Note: the PDK is modified. The flow below ran on ASAP7 with modified .lib files, in which the cells' delays, pin capacitances and power were randomly rescaled. The results are therefore not those of the original ASAP7. The other PDK files (.lef, .gds, wire RC) are unchanged.

<file path="src/rtl/dcim_pkg.sv">
// Shared DCIM output-path constants and the activation saturation helper.
package dcim_pkg;

  localparam int ACC_WIDTH   = 51;
  localparam int BIAS_WIDTH  = 32;
  localparam int OUT_WIDTH   = 16;
  localparam int SHIFT_WIDTH = 6;
  localparam int RND_WIDTH   = ACC_WIDTH + 2;

  localparam logic signed [OUT_WIDTH-1:0] OUT_MAX = {1'b0, {(OUT_WIDTH-1){1'b1}}};
  localparam logic signed [OUT_WIDTH-1:0] OUT_MIN = {1'b1, {(OUT_WIDTH-1){1'b0}}};

  typedef struct packed {
    logic                        sat;
    logic signed [OUT_WIDTH-1:0] data;
  } act_t;

  function automatic act_t saturate(input logic signed [RND_WIDTH-1:0] val);
    act_t                        res;
    logic signed [RND_WIDTH-1:0] hi;
    logic signed [RND_WIDTH-1:0] lo;
    hi = {{(RND_WIDTH-OUT_WIDTH){OUT_MAX[OUT_WIDTH-1]}}, OUT_MAX};
    lo = {{(RND_WIDTH-OUT_WIDTH){OUT_MIN[OUT_WIDTH-1]}}, OUT_MIN};
    if (val > hi) begin
      res.sat  = 1'b1;
      res.data = OUT_MAX;
    end else if (val < lo) begin
      res.sat  = 1'b1;
      res.data = OUT_MIN;
    end else begin
      res.sat  = 1'b0;
      res.data = val[OUT_WIDTH-1:0];
    end
    return res;
  endfunction

endpackage

</file>
<file path="src/rtl/dcim_out_fifo.sv">
// Synchronous FIFO holding {sat, data} activation entries; head is read combinationally.
module dcim_out_fifo #(
  parameter int WIDTH = 17,
  parameter int DEPTH = 4
) (
  input  logic             clk,
  input  logic             rst_n,
  input  logic             push,
  input  logic [WIDTH-1:0] wdata,
  input  logic             pop,
  output logic [WIDTH-1:0] rdata,
  output logic             full,
  output logic             empty
);

  localparam int AW = $clog2(DEPTH);

  logic [WIDTH-1:0] mem [DEPTH];
  logic [AW:0]      wr_ptr;
  logic [AW:0]      rd_ptr;

  // Extra pointer MSB distinguishes full from empty when the indices match.
  always_ff @(posedge clk or negedge rst_n) begin
    if (!rst_n) begin
      wr_ptr <= '0;
      rd_ptr <= '0;
    end else begin
      if (push) wr_ptr <= wr_ptr + (AW+1)'(1);
      if (pop)  rd_ptr <= rd_ptr + (AW+1)'(1);
    end
  end

  always_ff @(posedge clk) begin
    if (push) mem[wr_ptr[AW-1:0]] <= wdata;
  end

  assign rdata = mem[rd_ptr[AW-1:0]];
  assign empty = (wr_ptr == rd_ptr);
  assign full  = (wr_ptr[AW] != rd_ptr[AW]) && (wr_ptr[AW-1:0] == rd_ptr[AW-1:0]);

endmodule

</file>
<file path="src/rtl/dcim_requant_out.sv">
// Requantises DCIM accumulator results (bias, rounding shift, saturate, ReLU)
// and buffers them in a small FIFO toward the activation SRAM writer.
module dcim_requant_out
  import dcim_pkg::*;
#(
  parameter int ACC_WIDTH  = dcim_pkg::ACC_WIDTH,
  parameter int BIAS_WIDTH = dcim_pkg::BIAS_WIDTH,
  parameter int OUT_WIDTH  = dcim_pkg::OUT_WIDTH,
  parameter int FIFO_DEPTH = 4
) (
  input  logic                         clk,
  input  logic                         rst_n,
  input  logic                         op_done,
  input  logic signed [ACC_WIDTH-1:0]  nout,
  input  logic signed [BIAS_WIDTH-1:0] cfg_bias,
  input  logic [SHIFT_WIDTH-1:0]       cfg_shift,
  input  logic                         cfg_relu,
  output logic                         out_valid,
  input  logic                         out_ready,
  output logic signed [OUT_WIDTH-1:0]  out_data,
  output logic                         out_sat,
  output logic                         ovf,
  input  logic                         ovf_clr,
  output logic [7:0]                   drop_cnt
);

  // Round-half-up arithmetic right shift; shift amounts beyond the accumulator clamp.
  function automatic logic signed [ACC_WIDTH+1:0] round_shift(
    input logic signed [ACC_WIDTH:0] sum,
    input logic [SHIFT_WIDTH-1:0]    shift
  );
    logic signed [ACC_WIDTH+1:0] ext;
    logic signed [ACC_WIDTH+1:0] half;
    int                          eff;
    eff = (int'(shift) > ACC_WIDTH) ? ACC_WIDTH : int'(shift);
    ext = {sum[ACC_WIDTH], sum};
    if (eff == 0) return ext;
    half = '0;
    half[eff-1] = 1'b1;
    return (ext + half) >>> eff;
  endfunction

  logic                         vld_p1, vld_p2, vld_p3;
  logic signed [ACC_WIDTH:0]    sum_p1;
  logic [SHIFT_WIDTH-1:0]       shift_p1;
  logic                         relu_p1, relu_p2;
  logic signed [ACC_WIDTH+1:0]  r_p2;
  act_t                         act_p2;
  logic signed [OUT_WIDTH-1:0]  data_p3;
  logic                         sat_p3;

  logic                         fifo_full, fifo_empty, push, pop, drop;
  logic [OUT_WIDTH:0]           head;

  always_ff @(posedge clk or negedge rst_n) begin
    if (!rst_n) begin
      vld_p1 <= 1'b0;
      vld_p2 <= 1'b0;
      vld_p3 <= 1'b0;
    end else begin
      vld_p1 <= op_done;
      vld_p2 <= vld_p1;
      vld_p3 <= vld_p2;
    end
  end

  // p0 -> p1: bias add at full width
  always_ff @(posedge clk) begin
    if (op_done) begin
      sum_p1   <= {nout[ACC_WIDTH-1], nout}
                + {{(ACC_WIDTH+1-BIAS_WIDTH){cfg_bias[BIAS_WIDTH-1]}}, cfg_bias};
      shift_p1 <= cfg_shift;
      relu_p1  <= cfg_relu;
    end
  end

  // p1 -> p2: rounding shift
  always_ff @(posedge clk) begin
    if (vld_p1) begin
      r_p2    <= round_shift(sum_p1, shift_p1);
      relu_p2 <= relu_p1;
    end
  end

  // sat reports clipping before ReLU zeroes negatives
  always_comb begin
    act_p2 = saturate(r_p2);
    if (relu_p2 && act_p2.data[OUT_WIDTH-1]) act_p2.data = '0;
  end

  // p2 -> p3: saturated activation
  always_ff @(posedge clk) begin
    if (vld_p2) begin
      data_p3 <= act_p2.data;
      sat_p3  <= act_p2.sat;
    end
  end

  // p3 -> FIFO: a full FIFO still accepts when the head leaves on the same edge
  assign pop  = out_valid && out_ready;
  assign push = vld_p3 && (!fifo_full || pop);
  assign drop = vld_p3 && fifo_full && !pop;

  dcim_out_fifo #(
    .WIDTH (OUT_WIDTH + 1),
    .DEPTH (FIFO_DEPTH)
  ) u_fifo (
    .clk   (clk),
    .rst_n (rst_n),
    .push  (push),
    .wdata ({sat_p3, data_p3}),
    .pop   (pop),
    .rdata (head),
    .full  (fifo_full),
    .empty (fifo_empty)
  );

  assign out_valid = !fifo_empty;
  assign out_data  = out_valid ? head[OUT_WIDTH-1:0] : '0;
  assign out_sat   = out_valid ? head[OUT_WIDTH] : 1'b0;

  always_ff @(posedge clk or negedge rst_n) begin
    if (!rst_n) begin
      ovf      <= 1'b0;
      drop_cnt <= '0;
    end else if (drop) begin
      ovf      <= 1'b1;
      drop_cnt <= ovf_clr ? 8'd1 : ((drop_cnt == 8'hFF) ? 8'hFF : drop_cnt + 8'd1);
    end else if (ovf_clr) begin
      ovf      <= 1'b0;
      drop_cnt <= '0;
    end
  end

endmodule

</file>
<file path="config.mk">
export PLATFORM = asap7
export DESIGN_NAME = dcim_requant_out
export DESIGN_NICKNAME = d
export VERILOG_FILES = /design/src/rtl/dcim_pkg.sv /design/src/rtl/dcim_out_fifo.sv /design/src/rtl/dcim_requant_out.sv
export SDC_FILE = /design/constraint.sdc
export NUM_CORES = 1
export LEC_CHECK = 0
export BUFFER_PORTS_ARGS = -buffer_cell BUFx2_ASAP7_75t_R
export CAP_MARGIN = 20
export CORE_ASPECT_RATIO = 1.1
export CORE_MARGIN = 2.5
export CORE_UTILIZATION = 48
export CORNER = TC
export DETAILED_ROUTE_END_ITERATION = 8
export HOLD_SLACK_MARGIN = 8.0
export PLACE_DENSITY_LB_ADDON = 0.3
export SLEW_MARGIN = 25
export SYNTH_ARGS = -nofsm -noshare
export SYNTH_HDL_FRONTEND = slang
export SYNTH_SLANG_ARGS = --single-unit
export TC_NLDM_LIB_FILES = /design/modified/asap7sc7p5t_AO_RVT_TT_nldm_211120.lib /design/modified/asap7sc7p5t_INVBUF_RVT_TT_nldm_220122.lib /design/modified/asap7sc7p5t_OA_RVT_TT_nldm_211120.lib /design/modified/asap7sc7p5t_SIMPLE_RVT_TT_nldm_211120.lib /design/modified/asap7sc7p5t_SEQ_RVT_TT_nldm_220123.lib
</file>
<file path="constraint.sdc">
# times in ps, capacitances in fF
create_clock -name clk -period 740 [get_ports clk]
set_clock_uncertainty 20 [all_clocks]
set_input_delay 111 -clock clk [delete_from_list [all_inputs] [get_ports clk]]
set_output_delay 111 -clock clk [all_outputs]
set_load 10 [all_outputs]
</file>
<file path="asap7_excerpts/config.mk">
# Excerpt of asap7/config.mk
# A value set with ?= is a default, which the design's own settings replace.
export DONT_USE_CELLS          = *x1p*_ASAP7* *xp*_ASAP7*
export DONT_USE_CELLS          += SDF* ICG*
export IO_PLACER_H             ?= M4
export IO_PLACER_V             ?= M5
export MIN_ROUTING_LAYER       ?= M2
export MIN_CLK_ROUTING_LAYER   ?= M4
export MAX_ROUTING_LAYER       ?= M7
</file>
<file path="asap7_excerpts/tech.lef">
# Excerpt of asap7/lef/asap7_tech_1x_201209.lef
LAYER M1
  TYPE ROUTING ;
  DIRECTION VERTICAL ;
  PITCH 0.036 ;
  WIDTH 0.018 ;
END M1
LAYER M2
  TYPE ROUTING ;
  DIRECTION HORIZONTAL ;
  WIDTH 0.018 ;
  PITCH 0.045 0.036 ;
END M2
LAYER M3
  TYPE ROUTING ;
  DIRECTION VERTICAL ;
  PITCH 0.036 ;
  WIDTH 0.018 ;
END M3
LAYER M4
  TYPE ROUTING ;
  DIRECTION HORIZONTAL ;
  PITCH 0.048 ;
  WIDTH 0.024 ;
END M4
LAYER M5
  TYPE ROUTING ;
  DIRECTION VERTICAL ;
  PITCH 0.048 ;
  WIDTH 0.024 ;
END M5
LAYER M6
  TYPE ROUTING ;
  DIRECTION HORIZONTAL ;
  PITCH 0.064 ;
  WIDTH 0.032 ;
END M6
LAYER M7
  TYPE ROUTING ;
  DIRECTION VERTICAL ;
  PITCH 0.064 ;
  WIDTH 0.032 ;
  TYPE ROUTING ;
  DIRECTION VERTICAL ;
END M7
# Excerpt of asap7/lef/asap7sc7p5t_28_R_1x_220121a.lef
SITE asap7sc7p5t
  CLASS CORE ;
  SIZE 0.054 BY 0.270 ;
END asap7sc7p5t
</file>
<file path="asap7_excerpts/setRC.tcl">
# Excerpt of asap7/setRC.tcl
# kohm/um and fF/um, for estimates until the routed wires are extracted.
set_layer_rc -layer M2 -resistance 4.62311E-02 -capacitance 1.84542E-01
set_layer_rc -layer M3 -resistance 3.63251E-02 -capacitance 1.53955E-01
set_layer_rc -layer M4 -resistance 2.03083E-02 -capacitance 1.89434E-01
set_layer_rc -layer M5 -resistance 1.93005E-02 -capacitance 1.71593E-01
set_layer_rc -layer M6 -resistance 1.18619E-02 -capacitance 1.76146E-01
set_layer_rc -layer M7 -resistance 1.25311E-02 -capacitance 1.47030E-01
set_wire_rc -signal -resistance 3.23151E-02 -capacitance 1.73323E-01
set_wire_rc -clock -resistance 5.13971E-02 -capacitance 1.44549E-01
</file>
<file path="asap7_excerpts/modified/cells.lib">
/* modified .lib: these are not the original PDK's values */
/* Excerpt of the modified library that the flow read. Cells: for some kinds of gate, the type with
   the most total area after synthesis of the first run. Some cells of the worst setup path after
   synthesis of the first run are included. Some of that path's arcs have their delay table, with
   only the index points near the path's slews and loads. Where several tables fit an arc's edges,
   the slowest sets its delay; tables that set no delay on this path are left out. The other tables
   are samples, cut to their first index points. All files have the units and conditions of the
   first. Everything else is left out. */
/* /design/modified/asap7sc7p5t_AO_RVT_TT_nldm_211120.lib (modified) */
library (asap7sc7p5t_AO_RVT_TT_nldm_211120) {
  delay_model : table_lookup;
  capacitive_load_unit (1,ff);
  leakage_power_unit : "1pW";
  time_unit : "1ps";
  voltage_unit : "1V";
  nom_voltage : 0.7;
  lu_table_template (delay_template_7x7_x1) {
    variable_1 : input_net_transition;
    variable_2 : total_output_net_capacitance;
  }
  cell (AO21x1_ASAP7_75t_R) {
    area : 0.08748;
    leakage_power () {
      value : 92.2131;
    }
    pin (Y) {
      direction : output;
      function : "(A1 * A2) + (B)";
      timing () {
        related_pin : "A2";
        timing_sense : positive_unate;
        timing_type : combinational;
        cell_rise (delay_template_7x7_x1) {
          index_1 ("5, 10");
          index_2 ("0.72, 1.44");
          values ( \
            "16.1316, 19.3009", \
            "17.596, 20.7588" \
          );
        }
      }
    }
    pin (A1) {
      direction : input;
      capacitance : 0.505983;
      rise_capacitance : 0.505983;
      fall_capacitance : 0.498206;
    }
    pin (A2) {
      direction : input;
      capacitance : 0.518718;
      rise_capacitance : 0.518718;
      fall_capacitance : 0.518345;
    }
    pin (B) {
      direction : input;
      capacitance : 0.519371;
      rise_capacitance : 0.513704;
      fall_capacitance : 0.519371;
    }
  }
}
/* /design/modified/asap7sc7p5t_INVBUF_RVT_TT_nldm_220122.lib (modified) */
library (asap7sc7p5t_INVBUF_RVT_TT_nldm_211120) {
  lu_table_template (delay_template_7x7_x1) {
    variable_1 : input_net_transition;
    variable_2 : total_output_net_capacitance;
  }
  cell (BUFx2_ASAP7_75t_R) {
    area : 0.0729;
    leakage_power () {
      value : 94.1339;
    }
    pin (Y) {
      direction : output;
      function : "A";
      timing () {
        related_pin : "A";
        timing_sense : positive_unate;
        timing_type : combinational;
        cell_rise (delay_template_7x7_x1) {
          index_1 ("5, 10, 20");
          index_2 ("1.44, 2.88");
          values ( \
            "9.25511, 11.0671", \
            "10.2266, 12.0006", \
            "11.9922, 13.7781" \
          );
        }
      }
    }
    pin (A) {
      direction : input;
      capacitance : 0.705248;
      rise_capacitance : 0.705248;
      fall_capacitance : 0.705184;
    }
  }
  cell (INVx1_ASAP7_75t_R) {
    area : 0.04374;
    leakage_power () {
      value : 56.2747;
    }
    pin (Y) {
      direction : output;
      function : "!A";
      timing () {
        related_pin : "A";
        timing_sense : negative_unate;
        timing_type : combinational;
        cell_fall (delay_template_7x7_x1) {
          index_1 ("20, 40, 80");
          index_2 ("0.72, 1.44");
          values ( \
            "7.47851, 9.89698", \
            "9.81906, 13.1887", \
            "12.8446, 17.5512" \
          );
        }
      }
    }
    pin (A) {
      direction : input;
      capacitance : 0.793508;
      rise_capacitance : 0.793508;
      fall_capacitance : 0.793148;
    }
  }
}
/* /design/modified/asap7sc7p5t_OA_RVT_TT_nldm_211120.lib (modified) */
library (asap7sc7p5t_OA_RVT_TT_nldm_211120) {
  lu_table_template (delay_template_7x7_x1) {
    variable_1 : input_net_transition;
    variable_2 : total_output_net_capacitance;
  }
  cell (OA21x2_ASAP7_75t_R) {
    area : 0.10206;
    leakage_power () {
      value : 197.382;
    }
    pin (Y) {
      direction : output;
      function : "(A1 * B) + (A2 * B)";
      timing () {
        related_pin : "A1";
        timing_sense : positive_unate;
        timing_type : combinational;
        cell_fall (delay_template_7x7_x1) {
          index_1 ("10, 20");
          index_2 ("1.44, 2.88");
          values ( \
            "24.3633, 27.7358", \
            "26.8112, 30.1797" \
          );
        }
      }
    }
    pin (A1) {
      direction : input;
      capacitance : 0.565778;
      rise_capacitance : 0.558088;
      fall_capacitance : 0.565778;
    }
    pin (A2) {
      direction : input;
      capacitance : 0.596589;
      rise_capacitance : 0.595602;
      fall_capacitance : 0.596589;
    }
    pin (B) {
      direction : input;
      capacitance : 0.584107;
      rise_capacitance : 0.584107;
      fall_capacitance : 0.576413;
    }
  }
}
/* /design/modified/asap7sc7p5t_SIMPLE_RVT_TT_nldm_211120.lib (modified) */
library (asap7sc7p5t_SIMPLE_RVT_TT_nldm_211120) {
  lu_table_template (delay_template_7x7_x1) {
    variable_1 : input_net_transition;
    variable_2 : total_output_net_capacitance;
  }
  power_lut_template (power_template_7x7_x1) {
    variable_1 : input_transition_time;
    variable_2 : total_output_net_capacitance;
  }
  cell (AND2x2_ASAP7_75t_R) {
    area : 0.08748;
    leakage_power () {
      value : 161.769;
    }
    pin (Y) {
      direction : output;
      function : "(A * B)";
    }
    pin (A) {
      direction : input;
      capacitance : 0.560658;
      rise_capacitance : 0.560658;
      fall_capacitance : 0.545319;
    }
    pin (B) {
      direction : input;
      capacitance : 0.610534;
      rise_capacitance : 0.610189;
      fall_capacitance : 0.610534;
    }
  }
  cell (AND4x1_ASAP7_75t_R) {
    area : 0.10206;
    pin (Y) {
      direction : output;
      function : "(A * B * C * D)";
      timing () {
        related_pin : "D";
        timing_sense : positive_unate;
        timing_type : combinational;
        cell_fall (delay_template_7x7_x1) {
          index_1 ("10, 20");
          index_2 ("0.72, 1.44, 2.88");
          values ( \
            "10.6475, 12.3054, 15.2875", \
            "12.8513, 14.4815, 17.4677" \
          );
        }
      }
    }
    pin (A) {
      direction : input;
      capacitance : 0.689759;
      rise_capacitance : 0.688417;
      fall_capacitance : 0.689759;
    }
    pin (B) {
      direction : input;
      capacitance : 0.640924;
      rise_capacitance : 0.640924;
      fall_capacitance : 0.627756;
    }
    pin (C) {
      direction : input;
      capacitance : 0.637193;
      rise_capacitance : 0.637193;
      fall_capacitance : 0.621864;
    }
    pin (D) {
      direction : input;
      capacitance : 0.658624;
      rise_capacitance : 0.658624;
      fall_capacitance : 0.64357;
    }
  }
  cell (MAJx2_ASAP7_75t_R) {
    area : 0.13122;
    leakage_power () {
      value : 127.817;
    }
    pin (Y) {
      direction : output;
      function : "(A * B) + (A * C) + (B * C)";
      timing () {
        related_pin : "C";
        timing_sense : positive_unate;
        timing_type : combinational;
        when : "(!A * B)";
        cell_fall (delay_template_7x7_x1) {
          index_1 ("5, 10, 20");
          index_2 ("1.44, 2.88, 5.76");
          values ( \
            "22.2241, 25.1363, 29.9371", \
            "23.5565, 26.4721, 31.2723", \
            "25.917, 28.8334, 33.633" \
          );
        }
      }
    }
    pin (A) {
      direction : input;
      capacitance : 0.585666;
      rise_capacitance : 0.585309;
      fall_capacitance : 0.585666;
    }
    pin (B) {
      direction : input;
      capacitance : 1.10516;
      rise_capacitance : 1.09639;
      fall_capacitance : 1.10516;
    }
    pin (C) {
      direction : input;
      capacitance : 0.93983;
      rise_capacitance : 0.93983;
      fall_capacitance : 0.939014;
    }
  }
  cell (NAND2x1_ASAP7_75t_R) {
    area : 0.08748;
    leakage_power () {
      value : 97.622;
    }
    pin (Y) {
      direction : output;
      function : "(!A) + (!B)";
      timing () {
        related_pin : "A";
        timing_sense : negative_unate;
        timing_type : combinational;
        cell_rise (delay_template_7x7_x1) {
          index_1 ("5, 10, 20");
          index_2 ("0.72, 1.44, 2.88");
          values ( \
            "9.02808, 11.6069, 16.6368", \
            "10.5205, 13.184, 18.1971", \
            "13.7031, 16.3164, 21.3916" \
          );
        }
      }
      internal_power () {
        related_pin : "B";
        rise_power (power_template_7x7_x1) {
          index_1 ("5, 10, 20");
          index_2 ("0.72, 1.44, 2.88");
          values ( \
            "0.127971, 0.133061, 0.137184", \
            "0.122936, 0.126925, 0.131538", \
            "0.117956, 0.120991, 0.125587" \
          );
        }
      }
    }
    pin (A) {
      direction : input;
      capacitance : 1.31694;
      rise_capacitance : 1.31694;
      fall_capacitance : 1.26878;
    }
    pin (B) {
      direction : input;
      capacitance : 1.31714;
      rise_capacitance : 1.31516;
      fall_capacitance : 1.31714;
    }
  }
  cell (NOR2x1_ASAP7_75t_R) {
    area : 0.08748;
    leakage_power () {
      value : 61.5471;
    }
    pin (Y) {
      direction : output;
      function : "(!A * !B)";
      timing () {
        related_pin : "A";
        timing_sense : negative_unate;
        timing_type : combinational;
        cell_rise (delay_template_7x7_x1) {
          index_1 ("5, 10, 20");
          index_2 ("0.72, 1.44");
          values ( \
            "5.7926, 7.54369", \
            "6.73104, 8.49596", \
            "8.22103, 10.1849" \
          );
        }
      }
    }
    pin (A) {
      direction : input;
      capacitance : 0.931265;
      rise_capacitance : 0.896281;
      fall_capacitance : 0.931265;
    }
    pin (B) {
      direction : input;
      capacitance : 0.945977;
      rise_capacitance : 0.945977;
      fall_capacitance : 0.94368;
    }
  }
  cell (OR3x1_ASAP7_75t_R) {
    area : 0.08748;
    leakage_power () {
      value : 139.289;
    }
    pin (Y) {
      direction : output;
      function : "(A) + (B) + (C)";
      timing () {
        related_pin : "A";
        timing_sense : positive_unate;
        timing_type : combinational;
        cell_fall (delay_template_7x7_x1) {
          index_1 ("5, 10, 20");
          index_2 ("1.44, 2.88, 5.76");
          values ( \
            "26.6998, 32.1051, 41.4561", \
            "27.647, 33.0351, 42.4096", \
            "30.251, 35.6326, 45.0139" \
          );
        }
      }
    }
    pin (A) {
      direction : input;
      capacitance : 0.621084;
      rise_capacitance : 0.621084;
      fall_capacitance : 0.618883;
    }
    pin (B) {
      direction : input;
      capacitance : 0.580715;
      rise_capacitance : 0.56883;
      fall_capacitance : 0.580715;
    }
    pin (C) {
      direction : input;
      capacitance : 0.581015;
      rise_capacitance : 0.568022;
      fall_capacitance : 0.581015;
    }
  }
  cell (TIEHIx1_ASAP7_75t_R) {
    area : 0.04374;
    leakage_power () {
      value : 0.885601;
    }
    pin (H) {
      direction : output;
      function : "1";
    }
  }
  cell (XNOR2x2_ASAP7_75t_R) {
    area : 0.16038;
    leakage_power () {
      value : 298.037;
    }
    pin (Y) {
      direction : output;
      function : "(A * B) + (!A * !B)";
      internal_power () {
        related_pin : "B";
        when : "!A";
        rise_power (power_template_7x7_x1) {
          index_1 ("5, 10, 20");
          index_2 ("1.44, 2.88");
          values ( \
            "0.416237, 0.4229", \
            "0.412872, 0.419258", \
            "0.407917, 0.414303" \
          );
        }
      }
    }
    pin (A) {
      direction : input;
      capacitance : 0.953202;
      rise_capacitance : 0.949025;
      fall_capacitance : 0.953202;
    }
    pin (B) {
      direction : input;
      capacitance : 0.921541;
      rise_capacitance : 0.921541;
      fall_capacitance : 0.819055;
    }
  }
  cell (XOR2x2_ASAP7_75t_R) {
    area : 0.16038;
    pin (Y) {
      direction : output;
      function : "(A * !B) + (!A * B)";
      timing () {
        related_pin : "B";
        timing_sense : negative_unate;
        timing_type : combinational;
        when : "A";
        cell_rise (delay_template_7x7_x1) {
          index_1 ("10, 20");
          index_2 ("1.44, 2.88");
          values ( \
            "20.9077, 23.22", \
            "23.021, 25.333" \
          );
        }
      }
    }
    pin (A) {
      direction : input;
      capacitance : 0.90242;
      rise_capacitance : 0.822364;
      fall_capacitance : 0.90242;
    }
    pin (B) {
      direction : input;
      capacitance : 0.95259;
      rise_capacitance : 0.95259;
      fall_capacitance : 0.94505;
    }
  }
}
/* /design/modified/asap7sc7p5t_SEQ_RVT_TT_nldm_220123.lib (modified) */
library (asap7sc7p5t_SEQ_RVT_TT_nldm_220123) {
  lu_table_template (delay_template_7x7) {
    variable_1 : input_net_transition;
    variable_2 : total_output_net_capacitance;
  }
  power_lut_template (passive_power_template_7x1) {
    variable_1 : input_transition_time;
  }
  cell (DFFHQNx1_ASAP7_75t_R) {
    area : 0.2916;
    leakage_power () {
      value : 232.034;
    }
    pin (QN) {
      direction : output;
      function : "IQN";
      timing () {
        related_pin : "CLK";
        timing_sense : non_unate;
        timing_type : rising_edge;
        cell_rise (delay_template_7x7) {
          index_1 ("5, 10, 20");
          index_2 ("0.72, 1.44, 2.88");
          values ( \
            "23.9117, 26.3968, 30.4444", \
            "24.7918, 27.2797, 31.3282", \
            "26.4535, 28.9422, 32.9902" \
          );
        }
      }
    }
    pin (CLK) {
      direction : input;
      capacitance : 0.626652;
      rise_capacitance : 0.626296;
      fall_capacitance : 0.626652;
      internal_power () {
        when : "(!D * !QN)";
        fall_power (passive_power_template_7x1) {
          index_1 ("5, 10");
          values ( \
            "0.321349, 0.319427" \
          );
        }
      }
    }
    pin (D) {
      direction : input;
      capacitance : 0.737645;
      rise_capacitance : 0.737645;
      fall_capacitance : 0.733532;
    }
    ff (IQN,IQNN) {
      clocked_on : "CLK";
      next_state : "!D";
    }
  }
}
</file>
(results with the modified .lib)
# Use of the excerpt's cells after synthesis of the first run
# synth_cells_by_type
lib_cell	n	area_um2
DFFHQNx1	197	57.445
NAND2x1	265	23.182
XNOR2x2	139	22.293
OA21x2	202	20.616
AND2x2	197	17.234
AO21x1	190	16.621
BUFx2	191	13.924
OR3x1	141	12.335
XOR2x2	66	10.585
NOR2x1	91	7.961
INVx1	152	6.648
AND4x1	65	6.634
MAJx2	36	4.724
TIEHIx1	1	0.044
other types (31)	1005	132.532
all cells	2938	352.778

# Slew, load and delay along the worst setup path after synthesis of the first run
# Ideal clock, no wire load.
# synth_path_start
path_type	input to register
input_arrival_ps	111.0
# synth_path_arcs
lib_cell	pins	edges	in_slew_ps	fanout	load_cap_fF	arc_delay_ps
AND2x2	A to Y	fall to fall	0.0	3	2.97	12.9
FAx1	CI to CON	fall to rise	9.0	2	1.75	23.0
INVx1	A to Y	rise to fall	41.2	1	0.94	10.9
MAJx2	C to Y	fall to fall	11.9	1	0.94	23.0
MAJx2	C to Y	fall to fall	8.7	2	1.96	24.3
FAx1	CI to CON	fall to rise	11.5	1	0.79	17.3
INVx1	A to Y	rise to fall	29.2	2	1.39	11.2
AO221x1	B2 to Y	fall to fall	12.2	3	1.87	33.3
AO32x1	B1 to Y	fall to fall	19.1	3	1.60	34.8
OA211x2	A1 to Y	fall to fall	16.9	2	1.79	34.4
OA21x2	A1 to Y	fall to fall	16.3	3	1.87	26.9
AO32x1	B1 to Y	fall to fall	12.4	2	1.04	30.6
AO21x1	A1 to Y	fall to fall	13.5	3	1.98	26.2
OR5x1	E to Y	fall to fall	17.3	3	1.70	48.9
AND5x1	C to Y	fall to fall	21.4	1	0.62	16.0
OR3x1	A to Y	fall to fall	5.2	2	1.59	27.3
AND4x1	D to Y	fall to fall	16.2	1	0.52	11.6
AO21x1	B to Y	fall to fall	4.4	1	0.95	20.8
XOR2x2	B to Y	fall to rise	10.9	1	0.52	19.6
AO21x1	A2 to Y	rise to rise	5.4	1	0.74	16.3
# synth_capture
arrival_time_ps	580.2
t_required_ps	709.7
slack_ps	129.5

(results with the modified .lib)
==> reports/metrics.cfg, run 1 <==
[run_status]
outcome=finished, final reports clean

[worst_setup_path]
cp_slowest_stage_delay_ps=62
crit_path_frequent_cell=OR3x1
startpoint=shift_p1[4]$_DFFE_PP_
critical_path_class=reg -> reg
r2r_end=r_p2[10]$_DFFE_PP_
cp-end-kind=flop
ff2ff_setup_slack_ps=90
crit_fanout=18
cp_slowest_cell=DFFHQNx1
start_kind=flop
rr_startpoint=shift_p1[4]$_DFFE_PP_
critPathRequiredTime_ps=764
cp-endpoint=r_p2[10]$_DFFE_PP_
arrival_ps=674
path_cells=NOR3x1 -> OR4x1 -> OR3x1 -> INVx1 -> FAx1 -> MAJx2 -> AO21x1 -> OAI21x1 -> AOI221x1 -> OA21x2 -> OR3x1 -> AO33x2 -> AO22x2 -> AOI221x1 -> AOI211x1 -> OR3x1 -> OA211x2
rr_worst_depth=17

[clock_tree]
cts_tree=done
cts_buffers=13
root_buffer=BUFx8
cts_setup_buffers=0
clock_latency_ps=51
cts.sinks=215
h-tree-depth=1
cts_resized=0
clkSlewWorstSetupHoldPaths_ps=13
clockBufferDepth=3
cts_hold_buffers=0

[routing]
remaining_drc_errors=0
dr.pass1.iters=6
viasPerCell=9.18
vias=29461
routed_wl_mm=9.64
routedWlPerCell_um=3.00
postRouteAntennaNets=0
drt-initial-drc-count=883

[placement]
portBuffers=121
post-place-ws_ps=89.6
gp_congestion=0.657
place_area_um2=360
dpl.hpwl_mm=7.71

[floorplan]
fp-row-count=104
start_util_pct=48.8
core-area_um2=723
io_pins=122
die-area_um2=1030
fp.dieH_um=33.4
die_w_um=30.8

[synth]
synth_area_um2=353
yosys.area.top_type=DFFHQNx1
synth_top_area_share_pct=16.3
yosys_warnings=1
ys_seq_area_share_pct=18.2
syn_area_per_cell_um2=0.120
synthTopCellsByArea=DFFHQNx1, NAND2x1, XNOR2x2
synthCells=2938
synthArstFlopShare_pct=8.37
synth.ff_latch_count=215
ys_types=45
synth-main-ff-cell=DFFHQNx1

[cells_and_area]
multi_input_area_um2=268
n_fill_cell=3693
postLayoutCoreUtil_pct=50.5
layout_common_cells=NAND2x1, OA21x2, AND2x2, DFFHQNx1, AO21x1
seqCellArea_um2=64.3
layout.nets=3043
layout_commonest_cell=NAND2x1
area_growth_pct=3.61
drive_above_1_share_pct=37.2
n_antenna_cell=0
final_area_um2=366

[sta]
maxSlewHeadroom_pct=40.7
finalMaxSlewViolations=0
hold_violations=0
whs_ps=11.4
layout_setup_ws_ps=90.2
tightest_slew_ps=190
fin_crit_sh_pct=87.8
max_freq_ghz=1.54
finalSetupTns_ps=0
layout_min_cycle_time_ps=650
rsz0062_at_grt=false
setup_viol=0

[global_routing]
grt_overflow=0
grtUsageTotal_pct=10.6
grt_pass1_vias=25915
grt_pass1_wl_mm=14.3
grt_max_degree=60

[worst_hold_path]
min-delay-path-class=reg -> reg
hold_start=relu_p1$_DFFE_PP_

[power_and_ir_drop]
power_density_nw_per_um2=4930
ir_worst_vdd_uv=3910
p_leak_nw=294

[job]
drv_cap=0

==> synthesized netlist by cell type, types with 37 or more instances <==
cell type,n
AO221x1,58
OR5x1,52
AND2x2,197
OR3x1,141
OR4x1,72
XNOR2x2,139
OA21x2,202
DFFHQNx1,197
INVx1,152
AND3x1,148
AND4x1,65
AO32x1,37
XOR2x2,66
BUFx2,191
OA211x2,118
AO21x1,190
NOR2x1,91
AOI21x1,102
NAND2x1,265
OR2x2,56
OAI21x1,60
==> worst max-delay path, delay by kind of cell (launching register included) <==
family,cells,cell delay (ps)
compound gates,9,324
buf+inv,1,10
flops,1,62
fa+ha+maj,2,50
simple gates,5,173
==> cell type report <==
class	instances	area share, %
Clock buffer	16	1.12
Clock inverter	5	0.319
Inverter	152	1.82
Multi-Input combinational cell	2377	73.2
Sequential cell	215	17.6
Tap cell	261	2.08
Tie cell	18	0.215
Timing Repair Buffer	167	3.64
==> per-stage QoR <==
step | power, mW | cells
final | 1.80 | 3211
after detailed placement | 1.53 | 3188
after floorplan | 1.36 | 2955
after global placement | 1.51 | 3188
after global routing | 1.87 | 3211
after CTS | 1.80 | 3209
==> cells by family after synthesis <==
kind of cell | count (synthesis) | synth area share [%]
AO/OA/AOI/OAI | 974 | 34.1
XOR/XNOR | 206 | 9.37
adder cells (fa/ha/maj) | 40 | 1.57
buffers and inverters | 345 | 5.91
flip-flops | 215 | 18.2
other | 1 | 0.0124
AND/OR/NAND/NOR | 1157 | 30.8
==> routing by layer <==
metal / vias up / wire (um) / GRT usage [%] / share of wire (%)
M2: 15944 / 3240 / 22.2 / 34
M1: 10870 / - / - / -
M3: 2309 / 4780 / 22.7 / 50
M4: 320 / 1060 / 2.55 / 11
M6: 6 / 3 / 0 / 0.031
M5: 12 / 550 / 3.89 / 5.7
M7: - / 15 / 0.135 / 0.16
==> flip-flops by register name (all words and copies together), names as in the netlist, 3 cells and up <==
register	cells
u_fifo.wr_ptr	3
drop_cnt	8
data_p3	16
u_fifo.mem	68
sum_p1	52
r_p2	52
shift_p1	6
u_fifo.rd_ptr	3
==> power breakdown <==
group	switching (mW)	leakage (nW)	total [mW]	internal, mW
combinational	0.719	241	1.11	0.390
sequential	0.131	48.4	0.424	0.293
clock	0.159	5.23	0.267	0.108
==> worst min path at each step <==
stage | end | cells after the start
after CTS | relu_p2$_DFFE_PP_ | 1
after global placement | r_p2[40]$_DFFE_PP_ | 1
after global routing | u_fifo.mem[0][2]$_DFFE_PP_ | 1
after detailed placement | relu_p2$_DFFE_PP_ | 1
after floorplan | r_p2[40]$_DFFE_PP_ | 1
final | relu_p2$_DFFE_PP_ | 1
(Power assumes the default switching activity.)
==> run 2, diff against run 1 <==
Clock period 740 ps to 743 ps, I/O delays scaled along.
(results with the modified .lib)
==> run 2 against run 1 <==
Clock-buffer cell count unchanged; power up 0.37%; highest routed layer unchanged; first-iteration DRC count down 5.2%; non-clock buffer count down 1; cell area up 0.12%; setup slack worse by 6.7 ps; sequential power down 0.9%.
==> reports/metrics.cfg, run 2 (synthesis results as in run 1) <==
[sta]
layout_min_cycle_time_ps=660  ; was 650 ps
rsz0062_at_grt=false  ; unchanged
setup_viol=0  ; unchanged
tightest_slew_ps=225  ; was 190 ps
hold_violations=0  ; unchanged
maxSlewHeadroom_pct=29.6  ; was 40.7%
finalMaxSlewViolations=0  ; unchanged
fin_crit_sh_pct=88.8  ; was 87.8%
max_freq_ghz=1.52  ; was 1.54 GHz
finalSetupTns_ps=0  ; unchanged

[power_and_ir_drop]
power_density_nw_per_um2=4940  ; was 4930 nW/um^2
p_leak_nw=295  ; was 294 nW
combPwrFrac_pct=61.4  ; was 61.6%
power.share.clock_pct=15.4  ; was 14.8%
internal-power_mw=0.797  ; was 0.791 mW
ir_worst_vdd_uv=4990  ; was 3910 uV
power_switching_mw=1.01  ; about the same
swShare_pct=55.9  ; was 56.1%
total_power_mw=1.81  ; was 1.80 mW
pwr-share-seq_pct=23.2  ; was 23.6%

[cells_and_area]
final_area_um2=366  ; about the same
layout.nets=3042  ; was 3043
layout_common_cells=NAND2x1, OA21x2, AND2x2, DFFHQNx1, AO21x1  ; unchanged
drive_above_1_share_pct=37.2  ; about the same
seqCellArea_um2=64.3  ; unchanged
layout_commonest_cell=NAND2x1  ; unchanged
n_fill_cell=3697  ; was 3693
area_growth_pct=3.73  ; was 3.61%
largest_register_ff_count=68  ; unchanged
multi_input_area_um2=268  ; unchanged
n_antenna_cell=0  ; unchanged

[global_routing]
grtUsageTotal_pct=10.7  ; was 10.6%
grt_pass1_wl_mm=14.4  ; was 14.3 mm
grt_pass1_vias=26040  ; was 25915
grt_max_degree=60  ; unchanged
grt_overflow=0  ; unchanged

[run_status]
outcome=finished, final reports clean  ; unchanged

[routing]
remaining_drc_errors=0  ; unchanged
dr.pass1.iters=6  ; unchanged
routed_wl_mm=9.69  ; was 9.64 mm
vias=29313  ; was 29461
m3_length_mm=4.90  ; was 4.78 mm
wl_m4_mm=1.08  ; was 1.06 mm
wl_m2_mm=3.18  ; was 3.24 mm
drt-initial-drc-count=837  ; was 883
routedWlPerCell_um=3.02  ; was 3.00 um
viasPerCell=9.13  ; was 9.18
postRouteAntennaNets=0  ; unchanged

[worst_hold_path]
hold_start=u_fifo.mem[1][12]$_DFFE_PP_  ; was relu_p1$_DFFE_PP_
min-delay-path-class=reg -> reg  ; unchanged
min_path_cells=1  ; unchanged

[floorplan]
start_util_pct=48.8  ; unchanged
die-area_um2=1030  ; unchanged
fp.dieH_um=33.4  ; unchanged
io_pins=122  ; unchanged
die_w_um=30.8  ; unchanged
fp-row-count=104  ; unchanged
core-area_um2=723  ; unchanged

[clock_tree]
cts_tree=done  ; unchanged
cts_buffers=13  ; unchanged
cts_setup_buffers=0  ; unchanged
clkSlewWorstSetupHoldPaths_ps=16  ; was 13 ps
clockBufferDepth=3  ; unchanged
h-tree-depth=1  ; unchanged
cts.sinks=215  ; unchanged
root_buffer=BUFx8  ; unchanged
clock_latency_ps=50  ; was 51 ps

[worst_setup_path]
critical_path_class=reg -> reg  ; unchanged
cp_num_cells=17  ; unchanged
rr_startpoint=shift_p1[0]$_DFFE_PP_  ; was shift_p1[4]$_DFFE_PP_
startpoint=shift_p1[0]$_DFFE_PP_  ; was shift_p1[4]$_DFFE_PP_
cp_slowest_cell=DFFHQNx1  ; unchanged
critical_path_buf_inv_count=2  ; was 1
cp_slowest_stage_delay_ps=62  ; about the same
critPathRequiredTime_ps=768  ; was 764 ps
path_cells=BUFx3 -> OR4x1 -> OR3x1 -> INVx1 -> FAx1 -> MAJx2 -> AO21x1 -> OAI21x1 -> AOI221x1 -> OA21x2 -> OA21x2 -> OAI21x1 -> AOI221x1 -> NAND2x1 -> OA211x2 -> AOI211x1 -> OA221x2  ; was NOR3x1 -> OR4x1 -> OR3x1 -> INVx1 -> FAx1 -> MAJx2 -> AO21x1 -> OAI21x1 -> AOI221x1 -> OA21x2 -> OR3x1 -> AO33x2 -> AO22x2 -> AOI221x1 -> AOI211x1 -> OR3x1 -> OA211x2
crit_fanout=23  ; was 18
critPathTopFamily=compound AO/OA/AOI/OAI gates  ; unchanged
arrival_ps=684  ; was 674 ps
rr_worst_depth=17  ; unchanged
cp-end-kind=flop  ; unchanged
start_kind=flop  ; unchanged

[placement]
gp_congestion=0.667  ; was 0.657
dpl.hpwl_mm=7.75  ; was 7.71 mm
place_area_um2=360  ; unchanged
portBuffers=121  ; unchanged

[job]
drv_cap=0  ; unchanged

==> run 2: path summary, 6_finish.rpt <==
path,to,slack [ps]
max,r_p2[6]$_DFFE_PP_,83
min,u_fifo.mem[1][12]$_DFFE_PP_,12
max reg2reg,r_p2[6]$_DFFE_PP_,83
min reg2reg,u_fifo.mem[1][12]$_DFFE_PP_,12
max in group asynchronous,vld_p2$_DFF_PN0_,632
min in group asynchronous,drop_cnt[0]$_DFFE_PN0P_,56
==> run 2: metrics by stage <==
step	hold WS, ps	util [%]	worst slack (ps)	cells
detailed placement	12.2	49.8	90.0	3186
floorplan	10.1	-	132	2955
CTS	12.2	50.5	96.3	3209
global route	13.0	50.6	77.0	3211
global placement	11.5	49.7	91.0	3184
finish	12.0	50.6	83.5	3211
==> run 2: routing by layer <==
metal	share of wire (%)	global-route usage [%]
M2	33	22.0
M3	51	23.2
M4	11	2.67
M5	5.2	3.62
M6	0	0.00589
M7	0.13	0.135
==> run 2: worst register-to-register path: stages (launching register included) <==
cell,delay [ps]
DFFHQNx1,62
BUFx3,32
OR4x1,49
OR3x1,29
INVx1,10
FAx1,21
MAJx2,29
AO21x1,27
OAI21x1,33
AOI221x1,54
OA21x2,53
OA21x2,42
OAI21x1,28
AOI221x1,26
NAND2x1,42
OA211x2,38
AOI211x1,15
OA221x2,45
==> run 2: power by group through the flow <==
stage | Clock, mW | Combinational [mW] | Sequential [mW]
2_1_floorplan | 0 | 0.965 | 0.389
3_3_place_gp | 0 | 1.09 | 0.421
3_5_place_dp | 0 | 1.10 | 0.424
4_1_cts | 0.281 | 1.10 | 0.420
5_1_grt | 0.290 | 1.15 | 0.428
6_report | 0.278 | 1.11 | 0.420
==> run 2: layout make-up <==
class	instances	share of cell area, %
clock inverters	6	0.359
clock buffers	16	1.18
flip-flops and latches	215	17.6
repair buffers	166	3.66
tie cells	18	0.215
well taps	261	2.08
inverters	152	1.82
multi-input cells	2377	73.1
==> run 2: what timing repair did <==
| action | 4_1_cts | 5_1_grt |
|---|---|---|
| setup endpoints to repair | 0 | 0 |
| hold endpoints to repair | 1 | 0 |
| hold buffers | 1 | 0 |
| resized for setup | 0 | 0 |
==> run 3, diff against run 2 <==
Clock period 743 ps to 610 ps, I/O delays scaled along.
(results with the modified .lib)
==> run 3 against run 2 <==
Global-route usage is 0.057 points lower; register-to-register slack worse by 65 ps; setup slack worse by 65 ps; utilization is 0.48 points higher; clock power is 25% higher; critical endpoint is now r_p2[2]$_DFFE_PP_; critical path depth is 1 lower; clock-buffer cell count is 2 higher.
==> reports/metrics.cfg, run 3 (synthesis results as in run 1) <==
[sta]
rsz0062_at_grt=false  ; unchanged
max_freq_ghz=1.69  ; was 1.52 GHz
layout_setup_ws_ps=18.9  ; was 83.5 ps
layout_min_cycle_time_ps=591  ; was 660 ps
whs_ps=9.02  ; was 12.0 ps
tightest_slew_ps=195  ; was 225 ps
finalMaxSlewViolations=0  ; unchanged
fin_crit_sh_pct=96.9  ; was 88.8%
maxSlewHeadroom_pct=39.0  ; was 29.6%
hold_violations=0  ; unchanged
setup_viol=0  ; unchanged

[global_routing]
grt_pass1_wl_mm=14.4  ; about the same
grt_pass1_vias=26128  ; was 26040
grt_overflow=0  ; unchanged
grtUsageTotal_pct=10.6  ; was 10.7%
grt_max_degree=72  ; was 60

[clock_tree]
cts_setup_buffers=0  ; unchanged
cts_tree=done  ; unchanged
cts.sinks=215  ; unchanged
h-tree-depth=1  ; unchanged
cts_buffers=13  ; unchanged
clock_latency_ps=49  ; was 50 ps
root_buffer=BUFx8  ; unchanged
clkSlewWorstSetupHoldPaths_ps=14  ; was 16 ps
cts_hold_buffers=0  ; was 1
cts_resized=0  ; unchanged
clockBufferDepth=3  ; unchanged

[floorplan]
fp.dieH_um=33.4  ; unchanged
die-area_um2=1030  ; unchanged
core-area_um2=723  ; unchanged
fp-row-count=104  ; unchanged
die_w_um=30.8  ; unchanged
start_util_pct=48.8  ; unchanged
io_pins=122  ; unchanged

[routing]
postRouteAntennaNets=0  ; unchanged
dr.pass1.iters=6  ; unchanged
viasPerCell=9.10  ; was 9.13
drt-initial-drc-count=873  ; was 837
routed_wl_mm=9.66  ; was 9.69 mm
vias=29529  ; was 29313
remaining_drc_errors=0  ; unchanged
routedWlPerCell_um=2.98  ; was 3.02 um

[worst_setup_path]
start_kind=flop  ; unchanged
rr_startpoint=shift_p1[5]$_DFFE_PP_  ; was shift_p1[0]$_DFFE_PP_
startpoint=shift_p1[5]$_DFFE_PP_  ; was shift_p1[0]$_DFFE_PP_
cp-end-kind=flop  ; unchanged
critical_path_class=reg -> reg  ; unchanged
crit_fanout=44  ; was 23
arrival_ps=610  ; was 684 ps
critPathRequiredTime_ps=629  ; was 768 ps

[cells_and_area]
n_antenna_cell=0  ; unchanged
drive_above_1_share_pct=38.0  ; was 37.2%
n_fill_cell=3734  ; was 3697
largest_register_ff_count=68  ; unchanged
layout_commonest_cell=NAND2x1  ; unchanged
area_growth_pct=4.72  ; was 3.73%
layout_common_cells=NAND2x1, OA21x2, AND2x2, DFFHQNx1, AO21x1  ; unchanged
layout.nets=3077  ; was 3042

[placement]
dpl.hpwl_mm=7.74  ; was 7.75 mm
portBuffers=121  ; unchanged
post-place-ws_ps=-14.2  ; was 90.0 ps
gp_congestion=0.672  ; was 0.667

[power_and_ir_drop]
power_switching_mw=1.23  ; was 1.01 mW
pwr-share-seq_pct=22.5  ; was 23.2%
power_density_nw_per_um2=6020  ; was 4940 nW/um^2
ir_worst_vdd_uv=4400  ; was 4990 uV
combPwrFrac_pct=61.8  ; was 61.4%
power.share.clock_pct=15.7  ; was 15.4%
internal-power_mw=0.992  ; was 0.797 mW
p_leak_nw=299  ; was 295 nW
swShare_pct=55.4  ; was 55.9%

[worst_hold_path]
min-delay-path-class=reg -> reg  ; unchanged
hold_start=relu_p1$_DFFE_PP_  ; was u_fifo.mem[1][12]$_DFFE_PP_

[job]
drv_cap=0  ; unchanged

[run_status]
outcome=finished, final reports clean  ; unchanged

-- run 3: cell types whose count changed in the layout (fill, tap and decap cells not counted), sizes merged --
| cell | previous run | this run |
|---|---|---|
| BUF | 182 | 219 |
| CKINVDC | 3 | 2 |
| INV | 155 | 154 |
-- run 3: path summary, 6_finish.rpt --
check | endpoint | slack, ps | cells past startpoint
hold / removal | relu_p2$_DFFE_PP_ | 9 | 1
max in group asynchronous | vld_p3$_DFF_PN0_ | 518 | 1
setup / recovery | r_p2[2]$_DFFE_PP_ | 19 | 16
setup reg to reg | r_p2[2]$_DFFE_PP_ | 19 | 16
min in group asynchronous | drop_cnt[0]$_DFFE_PN0P_ | 36 | 1
hold reg to reg | relu_p2$_DFFE_PP_ | 9 | 1
-- run 3: power by group through the flow --
stage          clock network, mW  registers (mW)  logic [mW]
3_3_place_gp                   0           0.503        1.34
2_1_floorplan                  0           0.474        1.18
3_5_place_dp                   0           0.506        1.36
6_report                   0.348           0.500        1.37
5_1_grt                    0.363           0.509        1.43
4_1_cts                    0.350           0.501        1.36
-- run 3: critical path, cell delays in order (launching register included) --
cell and delay (ps):
DFFHQNx1 32, BUFx6f 16, INVx1 17, BUFx6f 19, OR5x1 52, AO21x1 34
AO22x1 35, OR3x1 32, OR4x1 43, NAND3x1 33, AO221x1 51, OA211x2 39
AO22x2 24, AOI221x1 27, AO32x1 44, AOI21x1 17, AO31x2 22
-- run 3: stage by stage --
| stage | instance area [um^2] | power (mW) | std cells | util, % | TNS, ps |
|---|---|---|---|---|---|
| 3_5_place_dp | 363 | 1.86 | 3222 | 50.2 | -20.9 |
| 4_1_cts | 369 | 2.21 | 3244 | 51.0 | 0 |
| 3_3_place_gp | 363 | 1.84 | 3220 | 50.2 | -18.5 |
| 6_report | 369 | 2.22 | 3246 | 51.1 | 0 |
| 2_1_floorplan | 354 | 1.65 | 2955 | - | 0 |
| 5_1_grt | 369 | 2.30 | 3246 | 51.1 | 0 |
-- run 3: final cells by class --
type / count / area (um^2) / share of cell area (%)
repair buffers: 201 / 16.8 / 4.53
flip-flops and latches: 215 / 64.3 / 17.4
tie cells: 18 / 0.787 / 0.213
multi-input cells: 2377 / 268 / 72.4
well taps: 261 / 7.61 / 2.06
inverters: 152 / 6.66 / 1.80
clock buffers: 18 / 4.80 / 1.30
clock inverters: 4 / 0.933 / 0.253
-- run 3: layer usage --
layer / vias up / GRT usage, % / wire length, um / part of all wire, %
M7: - / 0.124 / 13 / 0.13
M6: 4 / 0 / 8 / 0.083
M5: 14 / 3.36 / 485 / 5.0
M4: 318 / 2.43 / 1020 / 11
M3: 2177 / 23.6 / 4970 / 51
M2: 16077 / 21.7 / 3170 / 33
M1: 10939 / - / - / -
